--- src/rtl/fetch_pkg.sv ---
// Shared types and constants for the LEGv8 instruction-fetch stage.
package fetch_pkg;

  typedef enum logic {FETCH = 1'b0, BUFFERED = 1'b1} fetch_state_t;

  localparam int INSTR_W = 32;
  localparam int PC_INC  = 4;

endpackage

--- src/rtl/flopenr.sv ---
// Resettable register with load enable; async active-high reset to RESET_VAL.
module flopenr #(
  parameter int             N         = 64,
  parameter logic [N-1:0]   RESET_VAL = '0
) (
  input  logic         clk,
  input  logic         reset,
  input  logic         en,
  input  logic [N-1:0] d,
  output logic [N-1:0] q
);

  // NOTE: sequential state uses non-blocking assignment so every flop samples pre-edge values.
  always_ff @(posedge clk or posedge reset) begin
    if (reset)   q <= RESET_VAL;
    else if (en) q <= d;
  end

endmodule

--- src/rtl/fetch_stage.sv ---
// LEGv8 fetch stage: PC register, instruction-memory request, skid buffer and IF/ID register.
module fetch_stage
  import fetch_pkg::*;
#(
  parameter int           N        = 64,
  parameter logic [N-1:0] RESET_PC = '0
) (
  input  logic               clk,
  input  logic               reset,
  input  logic               stall,
  input  logic               flush,
  input  logic               br_taken,
  input  logic [N-1:0]       br_target,
  output logic [N-1:0]       imem_addr,
  output logic               imem_req,
  input  logic [INSTR_W-1:0] imem_rdata,
  input  logic               imem_ready,
  output logic [N-1:0]       if_pc,
  output logic [INSTR_W-1:0] if_instr,
  output logic               if_valid
);

  fetch_state_t state_q, state_d;

  logic [N-1:0]       pc_q, pc_d;
  logic               pc_en;
  logic [N-1:0]       if_pc_q, if_pc_d;
  logic [INSTR_W-1:0] if_instr_q, if_instr_d;
  logic               ifid_en;
  logic               if_valid_q, if_valid_d;
  logic               valid_en;
  logic [N-1:0]       buf_pc_q;
  logic [INSTR_W-1:0] buf_instr_q;
  logic               buf_en;
  logic               accept;
  logic               unused_br_lsb;

  // Redirect targets are word-aligned by construction; the low bits carry no information.
  assign unused_br_lsb = ^br_target[1:0];

  assign accept = (state_q == FETCH) && imem_ready;

  // State register
  always_ff @(posedge clk or posedge reset) begin
    if (reset) state_q <= FETCH;
    else       state_q <= state_d;
  end

  // Next-state logic
  always_comb begin
    state_d = state_q;
    if (br_taken || flush) begin
      state_d = FETCH;
    end else begin
      unique case (state_q)
        FETCH:    if (imem_ready && stall) state_d = BUFFERED;
        BUFFERED: if (!stall)              state_d = FETCH;
        default:                           state_d = FETCH;
      endcase
    end
  end

  // Output logic
  always_comb begin
    imem_req = !reset && (state_q == FETCH);
  end

  // Next-PC mux and register enables; priority br_taken > flush > stall.
  always_comb begin
    // NOTE: every comb output gets a default first, so no path can infer a latch.
    pc_en      = 1'b0;
    pc_d       = pc_q + N'(PC_INC);
    ifid_en    = 1'b0;
    valid_en   = 1'b0;
    if_valid_d = if_valid_q;
    buf_en     = 1'b0;
    if_pc_d    = (state_q == BUFFERED) ? buf_pc_q    : pc_q;
    if_instr_d = (state_q == BUFFERED) ? buf_instr_q : imem_rdata;

    if (br_taken) begin
      pc_en      = 1'b1;
      pc_d       = {br_target[N-1:2], 2'b00};
      valid_en   = 1'b1;
      if_valid_d = 1'b0;
    end else if (flush) begin
      // An accepted word still advances the PC; it is simply not written valid.
      pc_en      = accept;
      valid_en   = 1'b1;
      if_valid_d = 1'b0;
    end else if (state_q == FETCH) begin
      pc_en = imem_ready;
      if (imem_ready && !stall) begin
        ifid_en    = 1'b1;
        valid_en   = 1'b1;
        if_valid_d = 1'b1;
      end else if (imem_ready && stall) begin
        buf_en = 1'b1;
      end else if (!stall) begin
        valid_en   = 1'b1;
        if_valid_d = 1'b0;
      end
    end else if (!stall) begin
      ifid_en    = 1'b1;
      valid_en   = 1'b1;
      if_valid_d = 1'b1;
    end
  end

  flopenr #(.N(N), .RESET_VAL(RESET_PC)) u_pc (
    .clk(clk), .reset(reset), .en(pc_en), .d(pc_d), .q(pc_q)
  );

  flopenr #(.N(N)) u_if_pc (
    .clk(clk), .reset(reset), .en(ifid_en), .d(if_pc_d), .q(if_pc_q)
  );

  flopenr #(.N(INSTR_W)) u_if_instr (
    .clk(clk), .reset(reset), .en(ifid_en), .d(if_instr_d), .q(if_instr_q)
  );

  flopenr #(.N(1)) u_if_valid (
    .clk(clk), .reset(reset), .en(valid_en), .d(if_valid_d), .q(if_valid_q)
  );

  flopenr #(.N(N)) u_buf_pc (
    .clk(clk), .reset(reset), .en(buf_en), .d(pc_q), .q(buf_pc_q)
  );

  flopenr #(.N(INSTR_W)) u_buf_instr (
    .clk(clk), .reset(reset), .en(buf_en), .d(imem_rdata), .q(buf_instr_q)
  );

  assign imem_addr = pc_q;
  assign if_pc     = if_pc_q;
  assign if_instr  = if_instr_q;
  assign if_valid  = if_valid_q;

endmodule

--- config.mk ---
export PLATFORM = ihp-sg13g2
export DESIGN_NAME = fetch_stage
export DESIGN_NICKNAME = d
export VERILOG_FILES = /design/src/rtl/fetch_pkg.sv /design/src/rtl/flopenr.sv /design/src/rtl/fetch_stage.sv
export SDC_FILE = /design/constraint.sdc
export NUM_CORES = 1
export LEC_CHECK = 0
export ABC_AREA = 1
export BUFFER_PORTS_ARGS = -buffer_cell sg13g2_buf_2
export CELL_PAD_IN_SITES_DETAIL_PLACEMENT = 0
export CELL_PAD_IN_SITES_GLOBAL_PLACEMENT = 2
export CORE_MARGIN = 20
export CORE_UTILIZATION = 36
export CTS_CLUSTER_SIZE = 8
export DETAILED_ROUTE_END_ITERATION = 10
export PLACE_DENSITY_LB_ADDON = 0.1
export SYNTH_ARGS = -nofsm -noshare
export SYNTH_HDL_FRONTEND = slang
export SYNTH_SLANG_ARGS = --single-unit
--- constraint.sdc ---
create_clock -name clk -period 5.7 [get_ports clk]
set_input_delay 0.855 -clock clk [delete_from_list [all_inputs] [get_ports clk]]
set_output_delay 0.855 -clock clk [all_outputs]
set_load 0.02 [all_outputs]
# ---- Word level (Yosys, flattened, before mapping)
# Cells that the tools add are included.
dict set report classes {
  eq_ne 3
  addsub 1
  bitwise 1
  n_reduce_logical 8
  muxes 31
}
# cell n
set ops {}
lappend ops {{64-bit 2-to-1 mux} 2}
lappend ops {{64-bit by 3-bit adder with 64-bit output (second input constant)} 1}
lappend ops {{32-bit 2-to-1 mux} 1}
lappend ops {{1-bit 2-to-1 mux} 27}
lappend ops {{5-bit by 1-bit != test with 1-bit output (second input constant)} 1}
lappend ops {{5-bit != test (second input constant)} 1}
lappend ops {{1-bit logical AND} 4}
lappend ops {{4-bit != test (second input constant)} 1}
lappend ops {{4-bit AND reduction} 1}
lappend ops {{1-bit logical NOT} 2}
lappend ops {{1-bit case mux with 2 select lines} 1}
lappend ops {{1-bit logical OR} 1}
lappend ops {{1-bit inverter} 1}
dict set report word_totals {
  register_bits 258
  out_inout_bits 162
}

# ---- Longest topological paths before layout
# Gate-level depths: netlist of the first run.
dict set report depth {
  word_depth 7
  mapped_depth 21
  mapped_depth_nobuf 19
}

# ---- Cells and area by module
# Synthesis of the first run repeated with hierarchy kept, for this count alone.
dict set report unflattened {
  hier_cells 1672
  area_unflattened_um2 25416.1
}
# mod cells_each seq_area_each_um2 instances area_per_inst_um2
set modules_own_cells {}
lappend modules_own_cells {{flopenr at u_buf_pc ...} 271 3135.3 3 4873.5}
lappend modules_own_cells {{flopenr at u_buf_instr ...} 137 1567.6 2 2774.2}
lappend modules_own_cells {fetch_stage 579 49.0 1 5152.9}
lappend modules_own_cells {{flopenr at u_if_valid} 6 49.0 1 94.3}

# ---- Least setup slack after synthesis of the first run
# OpenSTA, ideal clock, no wires.
dict set report synth_path {
  path_type {register -> register}
  startpoint {register u_pc.q[2]}
  endpoint {register u_pc.q[58]}
  arrival_time_ps 2294
  stages_incl_launch_ff 22
  path_buffers 2
  synth_period_minus_slack_ps 2414
  required_time_ps 5579
  path_slack_ps 3286
  cell_sequence {dfrbpq_1 nand2_2 nor3_2 nand4_1 nor3_2 nand4_1 buf_4 nor3_2 nand2_2 nor2_2 nand2_2 nor3_2 nand2_2 nor2_2 nand2_1 nor3_2 nand4_1 buf_2 nor3_2 nand3_1 nand3_1 nand2_1}
}
dict set report synth_via {
  elab_chain_cells 2
}
# item line
set synth_lines {}
lappend synth_lines {{start, declared} flopenr.sv:10} ;# output logic [N-1:0] q
lappend synth_lines {{start signal, assigned} flopenr.sv:15} ;# if (reset) q <= RESET_VAL;
lappend synth_lines {{start signal, assigned} flopenr.sv:16} ;# else if (en) q <= d;
lappend synth_lines {{64-bit by 3-bit adder with 64-bit output} fetch_stage.sv:72} ;# pc_d = pc_q + N'(PC_INC);
lappend synth_lines {{64-bit 2-to-1 mux} fetch_stage.sv:80} ;# if (br_taken) begin
# Every way passes these cells.
# A chain may end at the register's enable or synchronous reset.

# ---- Worst setup path in the final report of the first run
# Ends and elaborated chain as after synthesis.

==> qor.csv, run 1 <==
stage;metric;value;unit
power_and_ir_drop;Peak VDD IR;8.33;mV
detailed_routing;Pre-antenna DRT Iters;4;
power_and_ir_drop;leak pwr;2200;nW
floorplan;Initial Utilization;36.6;%
timing;fin crit period;3.30;ns
global_route;first-pass GRT wire length;77.4;mm
timing;crit share post-route;57.9;%
clocking;Post-CTS Setup Bufs;0;
clocking;CTS Hold Bufs;0;
timing;Slew HR;81.7;%
critical_path;Crit Reg-Reg Endpoint;u_pc.q[58];
placed_design;Inst Count DP;1604;
synthesis;Post-Syn Instances;1284;
timing;Final WS setup;2.40;ns
detailed_routing;post-route ant nets;0;
synthesis;FF+latch count, synth;252;
timing;Max Clock Skew;0.00871;ns
timing;Worst Max-Slew Pin Slew;0.459;ns
layout;post-route cell area;26200;µm²
global_route;GRT overflow;0;
placed_design;routability cong.;0.532;
global_route;antenna violations before repair;0;
timing;endpoints failing hold;0;
clocking;CTS root buf;buf_8;
worst_hold_path;WHS Endpoint;u_buf_pc.q[4];
layout;fraction of layout cells with a size suffix above 1;19.3;%
clocking;H-tree lvl count;3;
placed_design;IO buf count;257;
floorplan;Die Area;81600;µm²
detailed_routing;WL final;52.2;mm
layout;fillers;3665;
timing;final slew viol count;0;
floorplan;Site Rows;64;
layout;NumNets Final;1749;
critical_path;crit path max fanout;6;
synthesis;synth unique cells;27;
synthesis;synth warn;1;
detailed_routing;DR WL Metal3;25.6;mm
detailed_routing;Via density;5.93;
clocking;CTS max path bufs;3;
detailed_routing;Metal4 wire length;178;µm
critical_path;Required @ worst endpoint;5.88;ns
timing;max-fanout violation count;0;
floorplan;Ports;264;
detailed_routing;drt initial violations;326;
detailed_routing;DRC;0;
layout;final core utilization;44.1;%
placed_design;Place WS;2.34;ns
floorplan;TAP cells;0;
critical_path;worst path arrival time;3.48;ns
power_and_ir_drop;total power;5.12;mW
synthesis;post-synthesis sequential area ratio;56.8;%
synthesis;post-synth top area share;56.8;%
global_route;largest net degree at the start of global routing;9;
floorplan;die width;286;µm
worst_hold_path;worst hold path depth;2;
global_route;gr usage total;8.26;%
clocking;clock sinks;252;
critical_path;Startpoint Class;register;
critical_path;FF-to-FF path depth;19;
clocking;Clock Latency Late Sink;0.30;ns
synthesis;syn_area_per_cell;16.9;µm²
timing;setup violators final;0;
placed_design;DPL Wire Length;41.3;mm
critical_path;CP Class;register to register;
clocking;CTS tree;built;
synthesis;prevailing post-synth register cell;dfrbpq_1;
detailed_routing;vias;9768;
job;Max-Cap Viols;0;
synthesis;ranking of synthesized cells by area;dfrbpq_1 (57%), o21ai_1 (9.9%), nand2_1 (9.7%), mux2_1 (7.9%), inv_1 (3.0%);
worst_hold_path;Tightest Hold Check Type;register to register;
layout;synthesis-to-finish area growth;20.5;%
critical_path;flop2flop setup slack;2.40;ns
timing;Fmax;303;MHz
clocking;Inserted Clock Buffers;41;
detailed_routing;WL Metal2;26.5;mm
synthesis;cell taking the most area after synthesis;dfrbpq_1;
outcome;outcome;finished, final reports clean;
clocking;Resize count post-CTS;0;
placed_design;Post-DP Area;24500;µm²
critical_path;Crit. End Element;register;
clocking;CTS clk-pin slew, worst paths;0.03;ns
power_and_ir_drop;Pwr Density;196;nW/µm²
detailed_routing;drt wl/cell;31.7;µm
synthesis;cell area after synthesis;21700;µm²
worst_hold_path;beginning of the worst hold path;u_buf_pc.q[4];
floorplan;core area;59300;µm²
timing;RSZ-0062 raised after global routing;false;
global_route;vias in the first global route;10700;
layout;Layout Cells excl Fill;1646;
layout;Antenna Cells;0;
critical_path;reg2reg start;u_pc.q[2];
timing;Fin Hold WS;0.288;ns
floorplan;die outline height;286;µm
timing;setup TNS;0;ns
## sequential cells by signal, indices dropped and copies added, names as in the netlist
name	count
state_q	1
u_if_pc.q	62
u_pc.q	62
u_buf_pc.q	62
u_if_valid.q	1
u_if_instr.q	32
u_buf_instr.q	32
## power by group
| group | internal (mW) | total [mW] | switching (mW) |
|---|---|---|---|
| combinational | 0.293 | 0.692 | 0.398 |
| sequential | 2.83 | 2.97 | 0.134 |
| clock | 0.932 | 1.47 | 0.531 |
| total | 4.06 | 5.12 | 1.06 |
## cell usage after synthesis (10+ instances only)
library cell and n:
nand2_1 290, dfrbpq_1 252, o21ai_1 236, inv_1 121, mux2_1 94, buf_1 78, nand3_1 50, a22oi_1 43
nor2_1 24, xnor2_1 18, nand4_1 11, nor3_1 11, a21oi_1 10, nor3_2 10
## cell families after synthesis
logic type	share of synthesized area, %
other	0.0334
flip-flops	56.8
XOR/XNOR	1.20
multiplexers	7.85
AND/OR/NAND/NOR	15.6
buffers and inverters	5.89
AO/OA/AOI/OAI	12.6
## per-layer routing
metal	part of all wire, %	track usage, %
Metal4	0.34	0
Metal2	51	18.8
Metal5	0	0
Metal3	49	14.6
## worst max path at each step
stage,from,to,slack (ns),cells past startpoint
3_3_place_gp,u_pc.q[2],u_pc.q[58],2.41,19
5_1_grt,u_pc.q[2],u_pc.q[58],1.96,19
2_1_floorplan,reset,state_q,0.38,1
4_1_cts,u_pc.q[2],u_pc.q[58],2.33,19
3_5_place_dp,u_pc.q[2],u_pc.q[58],2.34,19
6_report,u_pc.q[2],u_pc.q[58],2.40,19
## worst max-delay path, cell delays in order (launching register included)
cell and delay, ns:
dfrbpq_1 0.23, nand2_2 0.13, nor3_2 0.11, nand4_1 0.26, nor3_2 0.21, nand4_1 0.31
nor3_2 0.27, nand2_2 0.14, nor2_2 0.09, nand2_2 0.08, nor3_2 0.12, nand2_2 0.10
nor2_2 0.08, nand2_1 0.11, nor3_2 0.19, nand4_1 0.36, nor3_2 0.19, nand3_1 0.10
nand3_1 0.06, nand2_1 0.05
## area by class of cell
cell class,count,area [µm²],share of cell area (%)
Tie cell,4,29.0,0.111
Timing Repair Buffer,398,3350,12.8
Multi-Input combinational cell,826,8090,30.9
Clock inverter,1,10.9,0.0416
Clock buffer,41,1660,6.36
Sequential cell,252,12300,47.2
Inverter,124,680,2.60
## layout by cell type, fill, tap and decap left out
cell and count:
a22oi_1 43, nor2_1 24, and2_1 3, nor2b_1 4, a21oi_1 10, inv_2 3, nor2_2 2, buf_16 32
inv_4 1, nand4_1 11, tielo 4, mux2_1 94, buf_1 141, a21o_1 3, nor3_2 10, nand3_1 50
inv_1 121, buf_8 9, o21ai_1 236, and3_1 1, dfrbpq_1 252, nand2_1 290, xnor2_1 18, nand3b_1 4
nand2_2 4, nor3_1 11, nand2b_1 4, buf_2 257, nor4_1 4
No activity file was read; power rests on OpenSTA's default activity.
==> inputs of run 2 (changes only) <==
--- a/config.mk
+++ b/config.mk
@@ -10,7 +10,7 @@
 export CELL_PAD_IN_SITES_DETAIL_PLACEMENT = 0
 export CELL_PAD_IN_SITES_GLOBAL_PLACEMENT = 2
 export CORE_MARGIN = 20
-export CORE_UTILIZATION = 36
+export CORE_UTILIZATION = 33
 export CTS_CLUSTER_SIZE = 8
 export DETAILED_ROUTE_END_ITERATION = 10
 export PLACE_DENSITY_LB_ADDON = 0.1
==> constraint.sdc (replaced) <==
create_clock -name clk -period 2.9 [get_ports clk]
set_input_delay 0.435 -clock clk [delete_from_list [all_inputs] [get_ports clk]]
set_output_delay 0.435 -clock clk [all_outputs]
set_load 0.02 [all_outputs]
==> qor.csv, run 2 (same netlist as run 1, synthesis figures left out) <==
stage;metric;value;unit;change
floorplan;Site Rows;67;;+4.7%
power_and_ir_drop;Pwr Density;380;nW/µm²;+94%
global_route;Most Crowded Layer GR;Metal2;;
floorplan;Ports;264;;unchanged
clocking;clock sinks;252;;unchanged
floorplan;die width;297;µm;+3.8%
critical_path;crit path max fanout;5;;-1
worst_hold_path;Tightest Hold Check Type;register to register;;
layout;fraction of layout cells with a size suffix above 1;19.9;%;+0.62 points
layout;Layout Cells excl Fill;1690;;+2.7%
placed_design;Inst Count DP;1619;;+0.94%
global_route;largest net degree at the start of global routing;9;;unchanged
power_and_ir_drop;Int Pwr;7.98;mW;+97%
floorplan;Die Area;88000;µm²;+7.8%
critical_path;CP Class;register to register;;
worst_hold_path;beginning of the worst hold path;u_buf_pc.q[58];;
floorplan;TAP cells;0;;unchanged
detailed_routing;WL final;54.3;mm;+4.0%
power_and_ir_drop;total power;10.1;mW;+97%
clocking;Inserted Clock Buffers;41;;unchanged
worst_hold_path;WHS Endpoint;u_buf_pc.q[58];;
power_and_ir_drop;Clock power frac;28.6;%;about the same
power_and_ir_drop;leak pwr;2520;nW;+15%
placed_design;DPL Wire Length;42.7;mm;+3.4%
clocking;CTS tree;built;;
clocking;CTS root buf;buf_8;;
timing;max-fanout violation count;0;;unchanged
job;Max-Cap Viols;0;;unchanged
timing;setup violators final;0;;unchanged
critical_path;Startpoint Class;register;;
critical_path;FF-to-FF path depth;22;;+3
power_and_ir_drop;Sw Ratio;20.9;%;+0.11 points
critical_path;reg2reg start;u_pc.q[4];;
critical_path;flop2flop setup slack;0.22;ns;-2.18 ns
global_route;grt Metal2 use;18.3;%;-0.55 points
global_route;first-pass GRT wire length;80.7;mm;+4.3%
power_and_ir_drop;Peak VDD IR;6.38;mV;-23%
timing;Fmax;374;MHz;+23%
critical_path;slowest cell delay on critical path;0.20;ns;-0.16 ns
global_route;Metal4 Usage GRT;0;%;unchanged
layout;synthesis-to-finish area growth;22.3;%;
clocking;H-tree lvl count;3;;unchanged
timing;final slew viol count;0;;unchanged
power_and_ir_drop;Comb power frac;13.7;%;+0.2 points
floorplan;die outline height;297;µm;+3.8%
detailed_routing;Via density;5.87;;-1.1%
clocking;Clock Latency Late Sink;0.30;ns;about the same
floorplan;Initial Utilization;33.5;%;-3.1 points
placed_design;routability cong.;0.536;;+0.81%
clocking;CTS max path bufs;3;;unchanged
critical_path;critical path's most frequent cell;nor3_2;;
critical_path;Required @ worst endpoint;3.08;ns;-2.80 ns
global_route;Metal3 Use GR;13.9;%;-0.68 points
detailed_routing;post-route ant nets;0;;unchanged
critical_path;Crit. End Element;register;;
floorplan;core area;64900;µm²;+9.4%
detailed_routing;DRC;0;;unchanged
power_and_ir_drop;Reg power frac;57.7;%;-0.2 points
power_and_ir_drop;Switching Power;2.10;mW;+98%
timing;Slew HR;82.2;%;+0.56 points
detailed_routing;drt wl/cell;32.1;µm;+1.3%
timing;Worst Max-Slew Pin Slew;0.445;ns;-0.0141 ns
worst_hold_path;worst hold path depth;2;;unchanged
detailed_routing;Pre-antenna DRT Iters;4;;unchanged
global_route;gr usage total;7.95;%;-0.31 points
layout;NumNets Final;1793;;+2.5%
layout;Antenna Cells;0;;unchanged
detailed_routing;vias;9915;;+1.5%
outcome;outcome;finished, final reports clean;;
detailed_routing;drt initial violations;355;;+8.9%
critical_path;Crit Reg-Reg Endpoint;u_pc.q[58];;
clocking;CTS clk-pin slew, worst paths;0.03;ns;about the same
critical_path;worst-path cell chain;inv_2, nor3_2, nand4_1, nor3_2, nand4_1, buf_2, nor3_2, buf_2, nand2_2, nor2_2, nand2_2, nor3_2, nand2_2, nor2_2, nand2_1, nor3_2, nand4_1, buf_4, nor3_2, nand3_1, nand3_1, nand2_1;;
layout;top flop regs;u_buf_pc.q (62), u_if_pc.q (62), u_pc.q (62);;
global_route;GRT overflow;0;;unchanged
timing;RSZ-0062 raised after global routing;true;;
layout;fillers;4099;;+12%
placed_design;IO buf count;257;;unchanged
layout;most frequent cells in the layout;nand2_1 (290), buf_2 (268), dfrbpq_1 (250);;
global_route;vias in the first global route;10800;;+0.66%
timing;endpoints failing hold;0;;unchanged
clocking;CTS Hold Bufs;0;;unchanged
critical_path;critical path's slowest cell;dfrbpq_1;;
critical_path;worst path arrival time;2.85;ns;-0.63 ns
timing;fin crit period;2.68;ns;-0.624 ns
timing;Max Clock Skew;0.00822;ns;-0.000491 ns
layout;most common cell after layout, fill and taps aside;nand2_1;;
timing;crit share post-route;92.3;%;+34 points
global_route;antenna violations before repair;0;;unchanged
[run 2: cell types whose count changed in the layout (fill, tap and decap cells not counted), sizes merged]
cell / delta
buf: +44
[run 2: critical path: cells and delay by family, from the launching register on]
kind | cells | cell delay, ns
simple gates | 18 | 1.94
buf+inv | 4 | 0.42
flops | 1 | 0.20
[run 2: area by class of cell]
cell class	instances	area [µm²]	area share, %
multi-input combinational	826	8100	30.5
timing repair buffer	442	3730	14.1
sequential	252	12300	46.5
tie	4	29.0	0.109
inverter	124	684	2.57
clock buffer	41	1660	6.26
clock inverter	1	10.9	0.0410
[run 2: repair_timing]
item / 4_1_cts / 5_1_grt
pin swaps: 3 / 13
setup buffers: 7 / 22
setup endpoints to repair: 8 / 18
gates resized for setup: 0 / 4
[run 2: worst max-delay path by stage]
stage                    from  slack [ns]         end
global route        u_pc.q[3]       -0.05  u_pc.q[58]
CTS                 u_pc.q[2]        0.03  u_pc.q[63]
global placement    u_pc.q[2]        0.02  u_pc.q[58]
finish              u_pc.q[4]        0.22  u_pc.q[58]
floorplan               reset        0.10     state_q
detailed placement  u_pc.q[2]       -0.06  u_pc.q[58]
[run 2: stage by stage]
| step | hold WS (ns) | worst slack [ns] | TNS [ns] | instance area (µm²) | utilization [%] |
|---|---|---|---|---|---|
| global route | 0.288 | -0.0473 | -0.157 | 26600 | 40.9 |
| finish | 0.286 | 0.223 | 0 | 26600 | 40.9 |
| detailed placement | 0.281 | -0.0638 | -0.260 | 24600 | 38.0 |
| CTS | 0.289 | 0.0339 | 0 | 26400 | 40.6 |
| floorplan | 0.268 | 0.102 | 0 | 21700 | - |
| global placement | 0.277 | 0.0198 | 0 | 24600 | 38.0 |
[run 2: per-layer routing]
layer	wire, µm	vias to the layer above
Metal3	26000	59
Metal2	28000	4555
Metal1	-	5301
Metal4	315	0
Metal5	0	-
[run 2: power by group through the flow]
stage,sequential [mW],clock (mW),combinational [mW]
after global placement,5.86,0,1.40
after global routing,5.89,3.05,1.53
after detailed placement,5.86,0,1.40
after CTS,5.84,2.93,1.41
final,5.83,2.89,1.38
after floorplan,6.06,0,0.562
==> inputs of run 3 (changes only) <==
--- a/config.mk
+++ b/config.mk
@@ -10,10 +10,12 @@
 export CELL_PAD_IN_SITES_DETAIL_PLACEMENT = 0
 export CELL_PAD_IN_SITES_GLOBAL_PLACEMENT = 2
 export CORE_MARGIN = 20
-export CORE_UTILIZATION = 33
+export CORE_UTILIZATION = 34
+export CTS_BUF_LIST = sg13g2_buf_8
 export CTS_CLUSTER_SIZE = 8
 export DETAILED_ROUTE_END_ITERATION = 10
 export PLACE_DENSITY_LB_ADDON = 0.1
+export RECOVER_POWER = 50
 export SYNTH_ARGS = -nofsm -noshare
 export SYNTH_HDL_FRONTEND = slang
 export SYNTH_SLANG_ARGS = --single-unit
==> qor.csv, run 3 (same netlist as run 1, synthesis figures left out) <==
stage;metric;value;unit;change
layout;NumNets Final;1804;;+0.61%
detailed_routing;DRC;0;;unchanged
clocking;H-tree lvl count;3;;unchanged
critical_path;worst-path cell chain;nand2_2, nor3_2, nand4_1, nor3_2, nand4_1, buf_2, nor3_2, buf_1, nand2_2, nor2_2, nand2_2, nor3_2, nand2_2, nor2_2, nand2_2, nor3_2, nand4_1, buf_4, nor3_2, nor2_1, o21ai_1, nand3_1;;
clocking;CTS root buf;buf_8;;
global_route;first-pass GRT wire length;78.8;mm;-2.3%
floorplan;TAP cells;0;;unchanged
floorplan;Die Area;85700;µm²;-2.5%
critical_path;slowest cell delay on critical path;0.21;ns;about the same
detailed_routing;WL Metal2;27.3;mm;-2.4%
detailed_routing;vias;10000;;+1.0%
worst_hold_path;beginning of the worst hold path;u_buf_pc.q[10];;
timing;crit share post-route;95.8;%;+3.5 points
power_and_ir_drop;Pwr Density;353;nW/µm²;-7.0%
global_route;largest net degree at the start of global routing;9;;unchanged
layout;final core utilization;40.7;%;-0.20 points
critical_path;reg2reg start;u_pc.q[2];;
timing;fin crit period;2.78;ns;+0.101 ns
detailed_routing;post-route ant nets;0;;unchanged
timing;Slew HR;80.8;%;-1.5 points
detailed_routing;DR WL Metal3;25.9;mm;-0.23%
timing;RSZ-0062 raised after global routing;true;;
clocking;clock sinks;252;;unchanged
global_route;gr usage total;8.00;%;+0.056 points
outcome;outcome;finished, final reports clean;;
clocking;Inserted Clock Buffers;41;;unchanged
detailed_routing;Metal4 wire length;358;µm;+14%
timing;max-fanout violation count;0;;unchanged
layout;Antenna Cells;0;;unchanged
critical_path;Startpoint Class;register;;
layout;most frequent cells in the layout;buf_1 (336), nand2_1 (289), dfrbpq_1 (249);;
detailed_routing;WL final;53.6;mm;-1.3%
placed_design;routability cong.;0.529;;-1.3%
detailed_routing;drt initial violations;392;;+10%
job;Max-Cap Viols;0;;unchanged
worst_hold_path;Tightest Hold Check Type;register to register;;
timing;endpoints failing hold;0;;unchanged
critical_path;crit path max fanout;5;;unchanged
floorplan;die width;293;µm;-1.3%
floorplan;core area;63000;µm²;-3.0%
power_and_ir_drop;Peak VDD IR;3.03;mV;-53%
critical_path;Worst Path Buf+Inv;3;;-1
layout;top flop regs;u_buf_pc.q (62), u_if_pc.q (62), u_pc.q (62);;
clocking;CTS tree;built;;
detailed_routing;Via density;5.89;;+0.39%
critical_path;critical path's most frequent cell;nor3_2;;
critical_path;Required @ worst endpoint;3.06;ns;-0.02 ns
critical_path;crit-path leading delay family;simple AND/OR/NAND/NOR gates;;
power_and_ir_drop;leak pwr;2430;nW;-3.8%
worst_hold_path;WHS Endpoint;u_buf_pc.q[10];;
detailed_routing;Pre-antenna DRT Iters;4;;unchanged
critical_path;CP Class;register to register;;
placed_design;DPL Wire Length;42.6;mm;-0.28%
floorplan;Site Rows;66;;-1.5%
placed_design;IO buf count;257;;unchanged
timing;Fmax;360;MHz;-3.6%
layout;most common cell after layout, fill and taps aside;buf_1;;
detailed_routing;drt wl/cell;31.5;µm;-1.9%
global_route;vias in the first global route;10800;;-0.54%
critical_path;flop2flop setup slack;0.12;ns;-0.10 ns
floorplan;die outline height;293;µm;-1.3%
critical_path;critical path's slowest cell;dfrbpq_2;;
placed_design;Place WS;-0.0148;ns;+0.0490 ns
timing;final slew viol count;0;;unchanged
layout;synthesis-to-finish area growth;18.1;%;
detailed_routing;DR top layer;Metal5;;
critical_path;FF-to-FF path depth;22;;unchanged
clocking;CTS max path bufs;3;;unchanged
critical_path;Crit Reg-Reg Endpoint;u_pc.q[55];;
clocking;CTS clk-pin slew, worst paths;0.03;ns;about the same
critical_path;worst path arrival time;2.94;ns;+0.09 ns
timing;setup violators final;0;;unchanged
timing;Worst Max-Slew Pin Slew;0.482;ns;+0.0370 ns
timing;Fin Hold WS;0.289;ns;+0.00281 ns
timing;Final WS setup;0.121;ns;-0.101 ns
global_route;antenna violations before repair;0;;unchanged
global_route;GRT overflow;0;;unchanged
worst_hold_path;worst hold path depth;2;;unchanged
clocking;Clock Latency Late Sink;0.29;ns;about the same
layout;fraction of layout cells with a size suffix above 1;10.8;%;-9.1 points
floorplan;Initial Utilization;34.5;%;+1.0 points
floorplan;Ports;264;;unchanged
timing;Max Clock Skew;0.00947;ns;+0.00125 ns
critical_path;Crit. End Element;register;;
-- run 3: cell type report --
cell class                      instances  area [µm²]
Fill cell                            4054       37300
Sequential cell                       252       12400
Multi-Input combinational cell        826        8100
Timing Repair Buffer                  453        3510
Clock buffer                           41         967
Inverter                              124         682
Tie cell                                4        29.0
Clock inverter                          1        10.9
-- run 3: timing repair --
action / 4_1_cts / 5_1_grt
setup endpoints to repair: 3 / 16
setup buffers: 1 / 37
gates resized for setup: 0 / 6
pin swaps: 1 / 14
cloned: 0 / 0
hold buffers: 0 / 0
hold endpoints to repair: 0 / 0
-- run 3: power breakdown --
| part | internal [mW] | total [mW] | switching [mW] |
|---|---|---|---|
| logic | 0.500 | 1.29 | 0.787 |
| clock network | 1.05 | 1.96 | 0.908 |
| registers | 5.56 | 5.81 | 0.255 |
| total | 7.11 | 9.06 | 1.95 |
-- run 3: through the flow --
step | std cells | setup TNS [ns] | power, mW | area, µm²
floorplan | 1287 | 0 | 6.63 | 21700
global placement | 1621 | 0 | 7.25 | 24600
detailed placement | 1621 | -0.0266 | 7.26 | 24600
CTS | 1664 | 0 | 9.23 | 25600
global route | 1701 | -0.422 | 9.43 | 25700
finish | 1701 | 0 | 9.06 | 25700
-- run 3: worst max-delay path by stage --
stage	startpoint	endpoint	slack (ns)	depth (start not counted)
detailed placement	u_pc.q[2]	u_pc.q[58]	-0.01	16
global route	u_pc.q[2]	u_pc.q[58]	-0.08	22
floorplan	reset	state_q	0.10	1
global placement	u_pc.q[2]	u_pc.q[62]	0.06	16
finish	u_pc.q[2]	u_pc.q[55]	0.12	22
CTS	u_pc.q[2]	u_pc.q[58]	0.006	19
-- run 3: worst reg2reg max path: cells and delay by family, from the launching register on --
| family | cells | stage delay (ns) |
|---|---|---|
| buffers and inverters | 3 | 0.36 |
| flip-flops | 1 | 0.21 |
| AO/OA/AOI/OAI | 1 | 0.06 |
| AND/OR/NAND/NOR | 18 | 2.02 |
-- run 3: metal layers --
layer | vias up | track usage, %
Metal2 | 4651 | 18.3
Metal1 | 5306 | -
Metal3 | 59 | 14.1
Metal4 | 2 | 0.0453
Metal5 | - | 0
